File: src/rtl/fetch_pc_pkg.sv
// Shared processor definitions for the fetch stage: FSM state encoding and the default reset PC.
package fetch_pc_pkg;

    typedef enum logic [1:0] {
        StIdle  = 2'd0,
        StFetch = 2'd1,
        StHold  = 2'd2
    } fetch_state_e;

    localparam logic [7:0] RESET_PC_DEF = 8'h00;

endpackage

File: src/rtl/fetch_pc_if.sv
// Instruction-memory request/response bus between the fetch stage (master) and memory (slave).
interface fetch_pc_if #(
    parameter int unsigned PC_W    = 8,
    parameter int unsigned INSTR_W = 16
);
    logic               imem_req;
    logic [PC_W-1:0]    imem_addr;
    logic               imem_ready;
    logic [INSTR_W-1:0] imem_rdata;

    modport master (
        output imem_req,
        output imem_addr,
        input  imem_ready,
        input  imem_rdata
    );

    modport slave (
        input  imem_req,
        input  imem_addr,
        output imem_ready,
        output imem_rdata
    );
endinterface

File: src/rtl/adder_internal.sv
// Sequential-PC adder: zero-extends the 3-bit instruction length and drops the carry.
module adder_internal #(
    parameter int unsigned W = 8
) (
    input  logic [W-1:0] a,
    input  logic [2:0]   b,
    output logic [W-1:0] y
);
    assign y = a + W'(b);
endmodule

File: src/rtl/fetch_pc.sv
// Fetch-stage PC and instruction register with IDLE/FETCH/HOLD control.
// Define FETCH_PERF_CNT_EN to add the 16-bit fetch_cnt transfer counter.
module fetch_pc
    import fetch_pc_pkg::*;
#(
    parameter int unsigned     PC_W     = 8,
    parameter int unsigned     INSTR_W  = 16,
    parameter logic [PC_W-1:0] RESET_PC = PC_W'(RESET_PC_DEF)
) (
    input  logic               clk,
    input  logic               rst_n,
    input  logic               stall,
    input  logic               br_taken,
    input  logic [PC_W-1:0]    br_target,
    input  logic [2:0]         inc,
    fetch_pc_if.master         imem,
    output logic [PC_W-1:0]    pc,
    output logic [INSTR_W-1:0] instr,
    output logic               instr_valid
`ifdef FETCH_PERF_CNT_EN
    ,
    output logic [15:0]        fetch_cnt
`endif
);

    fetch_state_e       state_q, state_d;
    logic [PC_W-1:0]    pc_q, pc_d, pc_seq;
    logic [INSTR_W-1:0] instr_q, instr_d;
    logic               valid_q, valid_d;
    logic               req;
    logic               xfer_ok;

    adder_internal #(
        .W (PC_W)
    ) u_pc_adder (
        .a (pc_q),
        .b (inc),
        .y (pc_seq)
    );

    always_comb begin
        state_d = state_q;
        pc_d    = pc_q;
        instr_d = instr_q;
        valid_d = valid_q;
        req     = 1'b0;
        xfer_ok = 1'b0;

        unique case (state_q)
            StIdle: state_d = StFetch;
            StFetch: begin
                req = ~stall;
                if (stall) begin
                    state_d = StHold;
                end else if (imem.imem_ready) begin
                    xfer_ok = 1'b1;
                    instr_d = imem.imem_rdata;
                    valid_d = 1'b1;
                    pc_d    = pc_seq;
                end else begin
                    valid_d = 1'b0;
                end
            end
            StHold: begin
                if (!stall) state_d = StFetch;
            end
            default: state_d = StIdle;
        endcase

        // A redirect overrides everything and discards any same-edge transfer.
        if (br_taken) begin
            state_d = state_q;
            pc_d    = br_target;
            instr_d = instr_q;
            valid_d = 1'b0;
            xfer_ok = 1'b0;
        end
    end

    always_ff @(posedge clk) begin
        if (!rst_n) begin
            state_q <= StIdle;
            pc_q    <= RESET_PC;
            instr_q <= '0;
            valid_q <= 1'b0;
        end else begin
            state_q <= state_d;
            pc_q    <= pc_d;
            instr_q <= instr_d;
            valid_q <= valid_d;
        end
    end

`ifdef FETCH_PERF_CNT_EN
    logic [15:0] cnt_q;

    always_ff @(posedge clk) begin
        if (!rst_n) begin
            cnt_q <= '0;
        end else if (xfer_ok) begin
            cnt_q <= cnt_q + 16'd1;
        end
    end

    assign fetch_cnt = cnt_q;
`endif

    assign imem.imem_req  = req;
    assign imem.imem_addr = pc_q;
    assign pc             = pc_q;
    assign instr          = instr_q;
    assign instr_valid    = valid_q;

endmodule

File: src/flat_wrapper.sv
// flat-port wrapper written by rule: the top's interface ports become plain ports
module fetch_pc_flat import fetch_pc_pkg::*;
#(
    parameter int unsigned     PC_W     = 8,
    parameter int unsigned     INSTR_W  = 16,
    parameter logic [PC_W-1:0] RESET_PC = PC_W'(RESET_PC_DEF)
)
  (clk, rst_n, stall, br_taken, br_target, inc, pc, instr, instr_valid, imem_imem_req, imem_imem_addr, imem_imem_ready, imem_imem_rdata);
  fetch_pc_if #(.PC_W(PC_W), .INSTR_W(INSTR_W)) imem_i ();
  input  logic clk;
  input  logic rst_n;
  input  logic stall;
  input  logic br_taken;
  input  logic [PC_W-1:0] br_target;
  input  logic [2:0] inc;
  output logic [PC_W-1:0] pc;
  output logic [INSTR_W-1:0] instr;
  output logic instr_valid;
  output wire logic [$bits(imem_i.imem_req)-1:0] imem_imem_req;
  output wire logic [$bits(imem_i.imem_addr)-1:0] imem_imem_addr;
  input wire logic [$bits(imem_i.imem_ready)-1:0] imem_imem_ready;
  input wire logic [$bits(imem_i.imem_rdata)-1:0] imem_imem_rdata;
  assign imem_imem_req = imem_i.imem_req;
  assign imem_imem_addr = imem_i.imem_addr;
  assign imem_i.imem_ready = imem_imem_ready;
  assign imem_i.imem_rdata = imem_imem_rdata;
  fetch_pc #(.PC_W(PC_W), .INSTR_W(INSTR_W), .RESET_PC(RESET_PC)) u_core (.clk(clk), .rst_n(rst_n), .stall(stall), .br_taken(br_taken), .br_target(br_target), .inc(inc), .imem(imem_i), .pc(pc), .instr(instr), .instr_valid(instr_valid));
endmodule
File: config.mk
export PLATFORM = ihp-sg13g2
export DESIGN_NAME = fetch_pc_flat
export DESIGN_NICKNAME = d
export VERILOG_FILES = /design/src/rtl/fetch_pc_pkg.sv /design/src/rtl/fetch_pc_if.sv /design/src/rtl/adder_internal.sv /design/src/rtl/fetch_pc.sv /design/src/flat_wrapper.sv
export SDC_FILE = /design/constraint.sdc
export NUM_CORES = 1
export LEC_CHECK = 0
export BUFFER_PORTS_ARGS = -buffer_cell sg13g2_buf_2
export CAP_MARGIN = 20
export CORE_MARGIN = 20
export CORE_UTILIZATION = 49
export CTS_BUF_LIST = sg13g2_buf_16
export DETAILED_ROUTE_END_ITERATION = 12
export HOLD_SLACK_MARGIN = 0.03
export PLACE_DENSITY = 0.82
export REMOVE_ABC_BUFFERS = 1
export SKIP_LAST_GASP = 1
export SLEW_MARGIN = 20
export SYNTH_ARGS = -nofsm -noshare
export SYNTH_HDL_FRONTEND = slang
export SYNTH_SLANG_ARGS = --single-unit
File: constraint.sdc
create_clock -name clk -period 1.5 [get_ports clk]
set_clock_uncertainty 0.15 [all_clocks]
set_input_delay 0.225 -clock clk [delete_from_list [all_inputs] [get_ports clk]]
set_output_delay 0.225 -clock clk [all_outputs]
set_load 0.05 [all_outputs]
Word level (Yosys, flattened, before mapping)

Index checks and enable logic that the tools add are counted.
W data, S select, Z words.

$add $sub $neg: 1
Multipliers: 0
Div/mod/pow operators: 0
Order comparisons: 0
Equal/unequal tests: 5
Shifts and indexed selects: 0
Mux-type cells: 9
Bitwise logic cells: 3
Reduce and logical (&&, ||, !) cells: 8

Operators by type and width:

| kind                 | number |
|---|---|
| $mux W8              | 4 |
| $add A8 B3 Y8        | 1 |
| $pmux W2 S3          | 1 |
| $reduce_and A3 Y1    | 2 |
| $mux W2              | 2 |
| $ne A2 B2 Y1 const B | 2 |
| $reduce_and A4 Y1    | 1 |
| $reduce_bool A2 Y1   | 2 |
| $not A1 Y1           | 3 |
| $eq A2 B1 Y1 const B | 1 |
| $eq A2 B2 Y1 const B | 1 |
| $logic_not A2 Y1     | 1 |
| $mux W1              | 2 |
| $ne A2 B1 Y1 const B | 1 |
| $reduce_and A2 Y1    | 1 |
| $reduce_or A2 Y1     | 1 |

Register bits after elaboration: 27
Bits in latches: 0
Memory bits (writable): 0
Memory bits (read-only): 0
Input port bits: 32
Output and inout port bits: 34
Logic and storage cells: 30
Memories kept: 0

Depth between registers and ports, before layout

Gate-level depths: netlist (run 1).

Depth after elaboration: 5
Depth in mapped cells: 6
Depth with buffers taken out: 5

Hierarchy

Synthesis (run 1) repeated with hierarchy kept, for this count alone.

Cell total of the unflattened synthesis: 178
Area, all modules: 2975.6 um^2

Modules (own cells, without submodules):

| module         | instances | cells each | area each (um^2) | seq. area each (um^2) |
|---|---|---|---|---|
| fetch_pc       | 1         | 154        | 2708.9           | 1322.7 |
| adder_internal | 1         | 24         | 266.7            | 0.0 |

Least setup slack after synthesis (run 1)

Ideal clock, no wire load.

Path type: reg-to-reg
Start: reg u_core.pc_q[1], in the netlist u_core.imem.imem_addr[1]
End: reg u_core.pc_q[6], in the netlist u_core.imem.imem_addr[6]
Library setup time: 124 ps
Arrival: 1024 ps
Slack: 203 ps
Cell stages (with the launch flop): 6
Buffers on the path: 0
Clock period less this slack: 1297 ps
Cells stage by stage: dfrbpq_1 > or2_2 > a221oi_1 > nor3_1 > xnor2_1 > a21oi_1

Longest elaborated chain between the ends: 5

RTL lines:

| element                | RTL line            | source |
|---|---|---|
| start, declared        | fetch_pc.sv:27      | `logic [PC_W-1:0] pc_q, pc_d, pc_seq;` |
| start signal, assigned | fetch_pc.sv:88      | `pc_q <= pc_d;` |
| $add A8 B3 Y8          | adder_internal.sv:9 | `assign y = a + W'(b);` |
| $mux W8                | fetch_pc.sv:55      | `end else if (imem.imem_ready) begin` |
| $mux W8                | fetch_pc.sv:53      | `if (stall) begin` |
| $mux W8                | fetch_pc.sv:49      | `unique case (state_q)` |
| $mux W8                | fetch_pc.sv:71      | `if (br_taken) begin` |

No other way between the ends. The select of a mux whose other input is x is not followed.
A chain may end at the register's enable or synchronous reset.

Worst setup path after layout (run 1)

Start: reg u_core.state_q[0]
End: reg u_core.instr_q[11], in the netlist u_core.instr[11]

Longest elaborated chain between the ends: 2

RTL lines:

| element                     | RTL line       | source |
|---|---|---|
| start, declared             | fetch_pc.sv:26 | `fetch_state_e state_q, state_d;` |
| start signal, assigned      | fetch_pc.sv:82 | `state_q <= StIdle;` |
| start signal, assigned      | fetch_pc.sv:87 | `state_q <= state_d;` |
| $eq A2 B1 Y1                | fetch_pc.sv:49 |  |
| $reduce_and A4 Y1 (no line) | n/a            |  |
| end signal, assigned        | fetch_pc.sv:89 | `instr_q <= instr_d;` |
| end, declared               | fetch_pc.sv:28 | `logic [INSTR_W-1:0] instr_q, instr_d;` |

No other way between the ends.

==> results, run 1 <==
- The flow ran to the end, and the final reports show no timing, DRC or antenna violations.
- The overall die area is 12,470 um^2.
- The number of nets with antenna violations after detailed routing is 0.
- The final setup TNS is 0 ps.
- The first-pass iteration count of the detailed router is 4.
- The number of placed instances, taps included, is 252.
- Using the TritonRoute via totals, the vias-per-cell ratio works out to ~5.
- The deepest level of the CTS H-tree is 2.
- The initial DRC count is 51.
- The top-level port count is between 60 and 70.
- For this run, the number of standard cells in the final layout without fillers is 258.
- The placed instance area is about 3300 um^2.
- Power spread over the standard cell area amounts to 544.8 nW/um^2.
- The synthesized instance count is 160.
- The measured slew at the worst slew-check pin is 331.7 ps.
- In this run the tightest slew margin relative to its limit is 0.8677.
- The final setup violation count is 0.
- The post-placement setup slack is between 150 and 200 ps.
- The post-synthesis compound-gate area fraction is 0.2141.
- The number of different library cells used by synthesis comes to 25.
- The worst setup path is of the register to register kind.
- After synthesis the netlist holds a flip-flop and latch count of 27.
- The global-route usage over all layers is 0.06431.
- Leaving out fill and tap cells, the most frequent cell in the layout is buf_2.
- Entering global routing, the biggest net connects 9 pins.
- The number of max-fanout violations in the final report came to 0.
- The count of yosys warnings during synthesis is 1.
- The maximum clock frequency is 764.1 MHz.
- Summed over all nets, wire length on Metal4 after detailed routing comes to about 65 um.
- After global routing the overflow that remains totals 0.
- The number of port buffers is 65.
- The footprint of the multi-input gates is 1031 um^2.
- The via count of the first global-routing pass is 1,391.
- In this run, CTS created clock tree buffers numbering 5.
- In this run the horizontal extent of the chip is 111.7 um.
- The total wire length after detailed routing is between 5 and 6 mm.
- The largest buffer count on any clock path is 2.
- Data on the critical path is required at its endpoint by 1360 ps.
- The share of cell area taken by muxes after synthesis is 0.
- The classification of the worst-slack hold path is input port to register.
- Across the run, the number of max-cap violations was 0.
- The number of max-slew violations in the final report is 0.
- The share of synthesized area occupied by flip-flops and latches is 0.5256.
- The top metal layer carrying routed signals is Metal4.
- The area of the placeable core is 4834 um^2.
- At the worst endpoint, the arrival time is ~1200 ps.
- The type of destination of the critical path is a register.
- The clock drives 27 sinks.
- The clock input transition at the sequential cells of the worst setup and hold paths is 20 ps.
- Routability-driven placement finished with a final weighted congestion of 0.5647.
- The final design instance area without fill is about 3500 um^2.
- VDD sags by at most 0.004781 V.
- The number of remaining DRC errors is 0.
- The count of final hold-check violations is 0.
- The startpoint class of the critical path is a register.
- The net count reported at finish is 291.
- The count of inserted tapcells is 0.
- The largest family of logic cells by synthesized area is compound AO/OA/AOI/OAI gates.
- After clock tree synthesis, the repair step resized 0 gates.
- After synthesis the cells add up to between 2000 and 3000 um^2.
- The count of hold-fix buffers inserted at cts is 0.
- Setup repair after global routing left no endpoint under its margin.
- The least setup slack across all paths after layout is 191.2 ps.
- The total number of vias is 1,306.
- The number of antenna diodes in the final layout is 0.
- In the final layout, the share of cells above drive strength 1 is 0.2868.
- The cell at the root of the clock tree is buf_16.
- In this run the post-CTS setup repair buffer count came out at 0.
- The clock insertion delay at the later pin of the skew report is about 130 ps.
- After floorplanning, the core was divided into 18 placement rows.
- The clock period could shrink to roughly 1300 ps.
- In the final routing, the length of wire on Metal2 measures 2.782 mm.
- From bottom edge to top edge, the die measures 111.7 um.
- The synthesized area divided by synthesized cell count is 15.73 um^2.
- The initial core utilization is 0.5206.
- Summing all flip-flop and latch instances after layout gives 1323 um^2.
- TritonCTS built the clock tree.
- The library cells used most frequently in the layout, excluding fill and tap cells, are buf_2 (65), o21ai_1 (28), a21oi_1 (27), dfrbpq_1 (27), tiehi (27).
- Relative to the synthesized area, the layout overhead comes to 40.23%.
- The routed length on Metal3 is 2.741 mm.
- The worst-path maximum fanout is 8.
- After detailed routing, the average wire length per cell comes to 21.66 um.
- The filler cell count is 225.
- Of the total synthesized cell area, the portion taken by AND, OR, NAND and NOR gates is 0.1550.
- In this run the static leakage power is 105.9 nW.
- Of the total synthesized cell area, the portion taken by XOR and XNOR cells is 0.04038.
- In the finished design, the share of the clock period the worst path needs comes to 0.8725.
- The HPWL after detailed placement is approximately 4.6 mm.
- The number of antenna violations at the first check in global routing is 0.
- The first-pass GRT wire length is 8.546 mm.
-- cells by family after synthesis --
logic type,Yosys count
AO/OA/AOI/OAI,58
AND/OR/NAND/NOR,45
flip-flops,27
buffers and inverters,22
XOR/XNOR,7
other,1
-- path summary, 6_finish.rpt --
check | startpoint | to | slack [ps] | cells past startpoint
max | u_core.state_q[0]$_SDFFE_PN0P_ | u_core.instr[11]$_SDFFE_PN0P_ | 190 | 6
min | imem_imem_rdata[12] | u_core.instr[12]$_SDFFE_PN0P_ | 110 | 3
max reg2reg | u_core.state_q[0]$_SDFFE_PN0P_ | u_core.instr[11]$_SDFFE_PN0P_ | 190 | 6
min reg2reg | u_core.instr[8]$_SDFFE_PN0P_ | u_core.instr[8]$_SDFFE_PN0P_ | 150 | 2
-- stage by stage --
| step | total power, mW | hold WS [ps] | utilization |
|---|---|---|---|
| after global routing | 1.981 | 105.9 | 0.7301 |
| after global placement | 1.239 | 146.4 | 0.6821 |
| final | 1.922 | 107.9 | 0.7301 |
| after CTS | 1.939 | 97.57 | 0.7301 |
| after floorplan | 1.150 | 149.2 | - |
| after detailed placement | 1.242 | 148.2 | 0.6821 |
-- area by class of cell --
class / count / area share
Clock buffer: 5 / 0.06427
Clock inverter: 1 / 0.001542
Inverter: 5 / 0.007712
Multi-Input combinational cell: 110 / 0.2920
Sequential cell: 27 / 0.3748
Tie cell: 27 / 0.05553
Timing Repair Buffer: 83 / 0.2041
-- sequential cells by signal, summed over array words and instances (netlist names) --
register	count
u_core.imem.imem_addr	8
u_core.instr	16
u_core.state_q	2
u_core.instr_valid	1
-- metal layers --
metal   track usage  up-vias
Metal5            0        -
Metal4            0        0
Metal3       0.1143       16
Metal2       0.1466      556
Metal1            -      734
-- worst max-delay path, cell delays in order (launching register included) --
cell and delay [ps]:
dfrbpq_1 220, nor2b_2 170, nand2_1 110, buf_1 160, buf_1 160, o21ai_1 120, a21oi_1 90
-- synthesized netlist by cell type --
cell type	instances	area share
nor2b_1	3	0.011
nor2_2	1	0.0043
xnor2_1	7	0.040
and2_1	3	0.011
a22oi_1	1	0.0043
nand3_1	4	0.014
nand2_1	19	0.055
nor2b_2	1	0.0050
a21oi_1	27	0.097
and3_1	1	0.0050
inv_1	5	0.011
or2_1	2	0.0072
buf_2	3	0.011
tiehi	1	0.0029
or3_1	1	0.0050
or2_2	1	0.0043
nor2_1	4	0.012
o21ai_1	28	0.10
dfrbpq_1	27	0.53
nor3_1	2	0.0072
nor4_1	1	0.0043
nor3_2	1	0.0065
nand2b_1	1	0.0036
buf_1	14	0.040
a221oi_1	2	0.012
-- where the power goes --
group | internal [mW] | switching [mW] | total [mW]
combinational | 0.0728 | 0.141 | 0.214
sequential | 1.01 | 0.0141 | 1.02
clock | 0.487 | 0.200 | 0.687
(Power assumes the default switching activity.)
==> run 2: changes to the inputs <==
- MAX_ROUTING_LAYER: not set -> Metal4
==> results, run 2 (synthesis gave the netlist of run 1 again) <==
- The flow ran to the end, and the final reports show no timing, DRC or antenna violations.
- The measured slew at the worst slew-check pin is 332.8 ps (+1.112 ps).
- The net count reported at finish is 291 (unchanged).
- The count of final hold-check violations is 0 (unchanged).
- The proportion of layout cells with a drive suffix above 1 came to 0.2868 (unchanged).
- The total number of vias is 1,307 (+0.077%).
- The via count of the first global-routing pass was 1,395 (+0.29%).
- The die boundary height is 111.7 um (unchanged).
- The number of remaining DRC errors was 0 (unchanged).
- The last weighted congestion value of the routability-driven placer was 0.7078 (+25%).
- The part of the cycle the worst path needs is 0.8693 (-0.003190).
- In the layout the commonest cells are buf_2 (65), o21ai_1 (28), a21oi_1 (27), dfrbpq_1 (27), tiehi (27).
- The largest incremental delay on the critical path is 220 ps (about the same).
- The overall die area is 12,470 um^2 (unchanged).
- The clock insertion delay at the later pin of the skew report is 130 ps (about the same).
- The count of inserted tapcells is 0 (unchanged).
- The number of buffers created by CTS is 5 (unchanged).
- The clock input transition at the sequential cells of the worst setup and hold paths came to 20 ps (about the same).
- The global-route usage over all layers is 0.08978 (+0.02547).
- The number of port buffers is 65 (unchanged).
- The startpoint class of the critical path is a register.
- The worst slew margin relative to its limit is 0.8673 (about the same).
- In this design, the largest share of critical-path delay is due to buffers and inverters.
- The combined buffer and inverter count along the critical path is 2 (unchanged).
- The time the worst path needs with I/O delays and setup was 1304 ps (-4.785 ps).
- The final setup violation count was 0 (unchanged).
- The total wire length after detailed routing is 5.605 mm (+0.29%).
- The type of destination of the critical path is a register.
- The area added between synthesis and finish came to 40.23% (unchanged).
- The signal on the critical path passes through nor2b_2, nand2_1, buf_1, buf_1, o21ai_1, a21oi_1.
- The area of the placeable core is 4834 um^2 (unchanged).
- The HPWL reported at the end of detailed placement is 4.647 mm (unchanged).
- The worst hold path belongs to the class input port to register.
- The number of max-fanout violations in the final report is 0 (unchanged).
- TritonCTS built the clock tree.
- The critical path is of the register to register type.
- The arrival time of the worst setup path was 1160 ps (about the same).
- The worst hold slack is 108.3 ps (+0.4670 ps).
- The largest buffer count on any clock path came to 2 (unchanged).
- The number of rows in the core area came to 18 (unchanged).
- The first-pass iteration count of the detailed router came to 4 (unchanged).
- The overall die width was 111.7 um (unchanged).
- The maximum clock frequency is 766.9 MHz (+0.37%).
- The first-pass GRT wire length came to 8.553 mm (about the same).
- The post-detailed-route via-to-cell ratio is 5.066 (about the same).
- The number of nets with antenna violations after detailed routing is 0 (unchanged).
- The initial DRC count came to 38 (-25%).
- The largest voltage drop on the vdd net came to 0.004781 V (about the same).
- The data required time of the critical path is 1360 ps (about the same).
- The average wire per standard cell is 21.72 um (+0.29%).
- The number of antenna violations at the first check in global routing came to 0 (unchanged).
- The final setup TNS is 0 ps (unchanged).
- The worst-path cell with the longest stage delay is dfrbpq_1.
- The power density over cell area is 544.6 nW/um^2 (about the same).
- The count of hold-fix buffers inserted at cts is 0 (unchanged).
- The number of max-slew violations in the final report was 0 (unchanged).
- The worst-path maximum fanout is 8 (unchanged).
- The leakage power of the design is 105.9 nW (unchanged).
- The residual overflow from global routing is 0 (unchanged).
- The number of buffers added for setup after CTS was 0 (unchanged).
- The number of maximum-capacitance violations came to 0 (unchanged).
- The number of flip-flops in the largest register was 16 (unchanged).
- The top-level port count is 66 (unchanged).
- The cell at the root of the clock tree is buf_16.
- The pin count of the biggest net entering global routing is 9 (unchanged).
- The antenna diode count is 0 (unchanged).
- The sink count of the clock tree was 27 (unchanged).
- The post-cts resize count is 0 (unchanged).
- The deepest level of the CTS H-tree is 2 (unchanged).
- The most common library cell in the layout ignoring fill and taps is buf_2.
- The most used cell along the critical path is buf_1.
- Setup repair after global routing left no endpoint under its margin.
- The initial core utilization is 0.5206 (unchanged).
run 2: cell counts in the layout (fill, tap and decap cells not counted):
No cell type changed its count.
run 2: worst register-to-register path: cells and delay by family, from the launching register on:
kind	cells	stage delay, ps
buffers and inverters	2	320
AND/OR/NAND/NOR	2	280
AO/OA/AOI/OAI	2	210
flip-flops	1	220
run 2: worst paths after layout:
check | end | start | cells past startpoint | slack [ps]
setup / recovery | u_core.instr[11]$_SDFFE_PN0P_ | u_core.state_q[0]$_SDFFE_PN0P_ | 6 | 200
hold reg to reg | u_core.instr[8]$_SDFFE_PN0P_ | u_core.instr[8]$_SDFFE_PN0P_ | 2 | 150
hold / removal | u_core.instr[12]$_SDFFE_PN0P_ | imem_imem_rdata[12] | 3 | 110
setup reg to reg | u_core.instr[11]$_SDFFE_PN0P_ | u_core.state_q[0]$_SDFFE_PN0P_ | 6 | 200
run 2: report_power, final:
part | internal (mW) | total (mW) | switching [mW]
combinational | 0.0728 | 0.214 | 0.141
sequential | 1.01 | 1.02 | 0.0141
clock | 0.487 | 0.686 | 0.199
total | 1.57 | 1.92 | 0.354
run 2: per-stage QoR:
stage	utilization	worst slack (ps)	instances	instance area [um^2]	power [mW]
finish	0.7301	196.0	258	3529	1.922
global route	0.7301	59.25	258	3529	1.981
CTS	0.7301	204.3	258	3529	1.939
detailed placement	0.6821	161.8	252	3297	1.242
global placement	0.6821	213.9	252	3297	1.239
floorplan	-	17.77	169	2576	1.150
run 2: area by class of cell:
class | instances | area (um^2)
flip-flops and latches | 27 | 1323
fillers | 225 | 1305
multi-input cells | 110 | 1031
repair buffers | 83 | 720.3
clock buffers | 5 | 226.8
tie cells | 27 | 196.0
inverters | 5 | 27.22
clock inverters | 1 | 5.443
run 2: layer usage:
layer | vias to the layer above | part of all wire | track usage | wire length (um)
Metal4 | 0 | 0.010 | 0 | 58
Metal3 | 14 | 0.49 | 0.1149 | 2754
Metal1 | 734 | - | - | -
Metal2 | 559 | 0.50 | 0.1458 | 2791
Metal5 | - | 0 | - | 0
==> run 3: changes to the inputs <==
- CORE_MARGIN: 20 -> 18
- SETUP_SLACK_MARGIN: not set -> 0.2
==> results, run 3 (synthesis gave the netlist of run 1 again) <==
- The final setup TNS was 0 ps (unchanged).
- The clock input transition at the sequential cells of the worst setup and hold paths is 20 ps (about the same).
- The pin count of the biggest net entering global routing came to 9 (unchanged).
- The count of hold-fix buffers inserted at cts is 0 (unchanged).
- The overall die width came to 107.7 um (-3.6%).
- The count of inserted tapcells is 0 (unchanged).
- The number of maximum-capacitance violations is 0 (unchanged).
- The HPWL reported at the end of detailed placement is 4.699 mm (+1.1%).
- The utilization of the core after routing came to 0.7402 (+0.01014).
- The measured slew at the worst slew-check pin is 166.8 ps (-166.0 ps).
- The number of nets with antenna violations after detailed routing is 0 (unchanged).
- The least setup slack across all paths after layout is 220.8 ps (+24.75 ps).
- The minimum setup slack among reg-to-reg paths is 250 ps (+50 ps).
- The sink count of the clock tree is 27 (unchanged).
- The post-layout instance count excluding filler cells is 261 (+1.2%).
- The area of the placeable core is 4834 um^2 (unchanged).
- The number of antenna violations at the first check in global routing came to 0 (unchanged).
- The proportion of layout cells with a drive suffix above 1 came to 0.3103 (+0.02352).
- The number of remaining DRC errors came to 0 (unchanged).
- The placed instance area is 3282 um^2 (-0.44%).
- The maximum clock frequency is 781.7 MHz (+1.9%).
- The leakage power of the design is 102.1 nW (-3.6%).
- The largest incremental delay on the critical path came to 210 ps (about the same).
- The filler cell count is 220 (-2.2%).
- The net count reported at finish came to 294 (+1.0%).
- The path depth of the worst reg2reg path is 6 (unchanged).
- The initial DRC count is 58 (+53%).
- The antenna diode count is 0 (unchanged).
- The first-pass iteration count of the detailed router came to 4 (unchanged).
- The library cells used most frequently in the layout, excluding fill and tap cells, are buf_2 (69), o21ai_1 (28), a21oi_1 (27), tiehi (27), dfrbpq_1 (26).
- The startpoint identified for the worst hold timing path is imem_imem_rdata[1].
- The count of final hold-check violations came to 0 (unchanged).
- The final design instance area without fill is 3578 um^2 (+1.4%).
- The power density over cell area is 543.4 nW/um^2 (-0.22%).
- The number of flip-flops in the largest register was 16 (unchanged).
- The residual overflow from global routing is 0 (unchanged).
- The post-placement setup slack was 121.6 ps (-40.26 ps).
- The global-route usage over all layers is 0.1007 (+0.01090).
- The largest buffer count on any clock path came to 2 (unchanged).
- The slowest stage of the critical path is the dfrbpq_2 cell.
- In this run the critical register-to-register path is launched from u_core.state_q[0]$_SDFFE_PN0P_.
- The number of max-fanout violations in the final report is 0 (unchanged).
- Leaving out fill and tap cells, the most frequent cell in the layout is buf_2.
- The top-level port count is 66 (unchanged).
- The average wire per standard cell came to 22.55 um (+3.8%).
- The total wire length after detailed routing is 5.886 mm (+5.0%).
- In this run the worst setup path begins at u_core.state_q[0]$_SDFFE_PN0P_.
- The number of port buffers is 65 (unchanged).
- The number of max-slew violations in the final report is 0 (unchanged).
- The worst hold slack is 108.9 ps (+0.5160 ps).
- The classification of the worst-slack hold path is input port to register.
- The deepest level of the CTS H-tree is 2 (unchanged).
- The last weighted congestion value of the routability-driven placer came to 0.6483 (-8.4%).
- Setup repair after global routing left no endpoint under its margin.
- The die boundary height came to 107.7 um (-3.6%).
- Traced cell by cell, the critical path runs through nor2b_2, buf_1, nor2b_1, buf_2.
- The number of buffers created by CTS is 5 (unchanged).
- The total power is 1.944 mW (+1.2%).
- The initial core utilization came to 0.5206 (unchanged).
- Clock tree synthesis selected as its root buffer the cell buf_16.
- The clock insertion delay at the later pin of the skew report came to 140 ps (about the same).
- The cell type group with the largest total delay on the critical path is simple AND/OR/NAND/NOR gates.
- The final setup violation count is 0 (unchanged).
- The largest voltage drop on the vdd net is 0.005006 V (+4.7%).
- The endpoint identified for the worst register-to-register timing path is u_core.imem.imem_addr[5]$_SDFFE_PN0P_.
- The number of instances in the placed design was 250 (-0.79%).
- The number of rows in the core area is 18 (unchanged).
- The data required time of the critical path is 1120 ps (-240 ps).
- The post-detailed-route via-to-cell ratio was 5.134 (+1.3%).
- The time the worst path needs with I/O delays and setup is 1279 ps (-24.75 ps).
- The part of the cycle the worst path needs came to 0.8528 (-0.01650).
- The worst setup path is launched from a register.
- The area added between synthesis and finish is 42.18%.
- The path type of the worst setup path is register to primary output.
- The via count of the first global-routing pass is 1,449 (+3.9%).
- The total number of vias is 1,340 (+2.5%).
- The worst hold path depth was 3 (unchanged).
- The run finished with clean final reports.
- The first-pass GRT wire length is 8.956 mm (+4.7%).
- The type of destination of the critical path is a primary output.
- The clock tree from TritonCTS is built.
- The worst-path maximum fanout came to 6 (-2).
- The worst slew margin relative to its limit came to 0.9335 (+0.06621).
- The combined buffer and inverter count along the critical path is 2 (unchanged).
- The arrival time of the worst setup path is 900 ps (-260 ps).
- The overall die area is 11,590 um^2 (-7.0%).
- For hold timing, the worst endpoint is u_core.instr[1]$_SDFFE_PN0P_.
[run 3: final cells by class]
cell class,instances,area (um^2),area share
tie,27,196.0,0.05477
timing repair buffer,86,756.6,0.2115
clock inverter,1,5.443,0.001521
inverter,5,27.22,0.007606
sequential,27,1325,0.3702
multi-input combinational,110,1041,0.2911
clock buffer,5,226.8,0.06339
[run 3: how the worst max path moves through the flow]
stage               cells after the start                                    end
CTS                                     6           u_core.instr[5]$_SDFFE_PN0P_
floorplan                               5  u_core.imem.imem_addr[7]$_SDFFE_PN0P_
global placement                        7          u_core.instr[12]$_SDFFE_PN0P_
global route                            4                          imem_imem_req
detailed placement                      6  u_core.imem.imem_addr[7]$_SDFFE_PN0P_
finish                                  4                          imem_imem_req
[run 3: report_power, final]
group          internal (mW)  total, mW  switching [mW]
clock network          0.488      0.700           0.212
registers               1.01       1.02          0.0153
logic                 0.0769      0.221           0.144
total                   1.57       1.94           0.371
[run 3: layer usage]
metal | global-route usage | part of all wire | vias to the layer above | wire [um]
Metal5 | - | 0 | - | 0
Metal4 | 0 | 0.024 | 0 | 143
Metal3 | 0.1137 | 0.45 | 29 | 2664
Metal2 | 0.1842 | 0.52 | 575 | 3078
Metal1 | - | - | 736 | -
[run 3: timing repair]
action                                  in CTS  in global routing
gates resized for setup                      0                  5
endpoints found under the setup margin       1                 21
pin swaps                                    1                  2
cloned                                       0                  0
setup buffers                                1                  4
endpoints found under the hold margin        0                  0
[run 3: worst min-delay path: stages]
cell and delay [ps]:
buf_2 60, nand2_1 30, a21oi_1 50
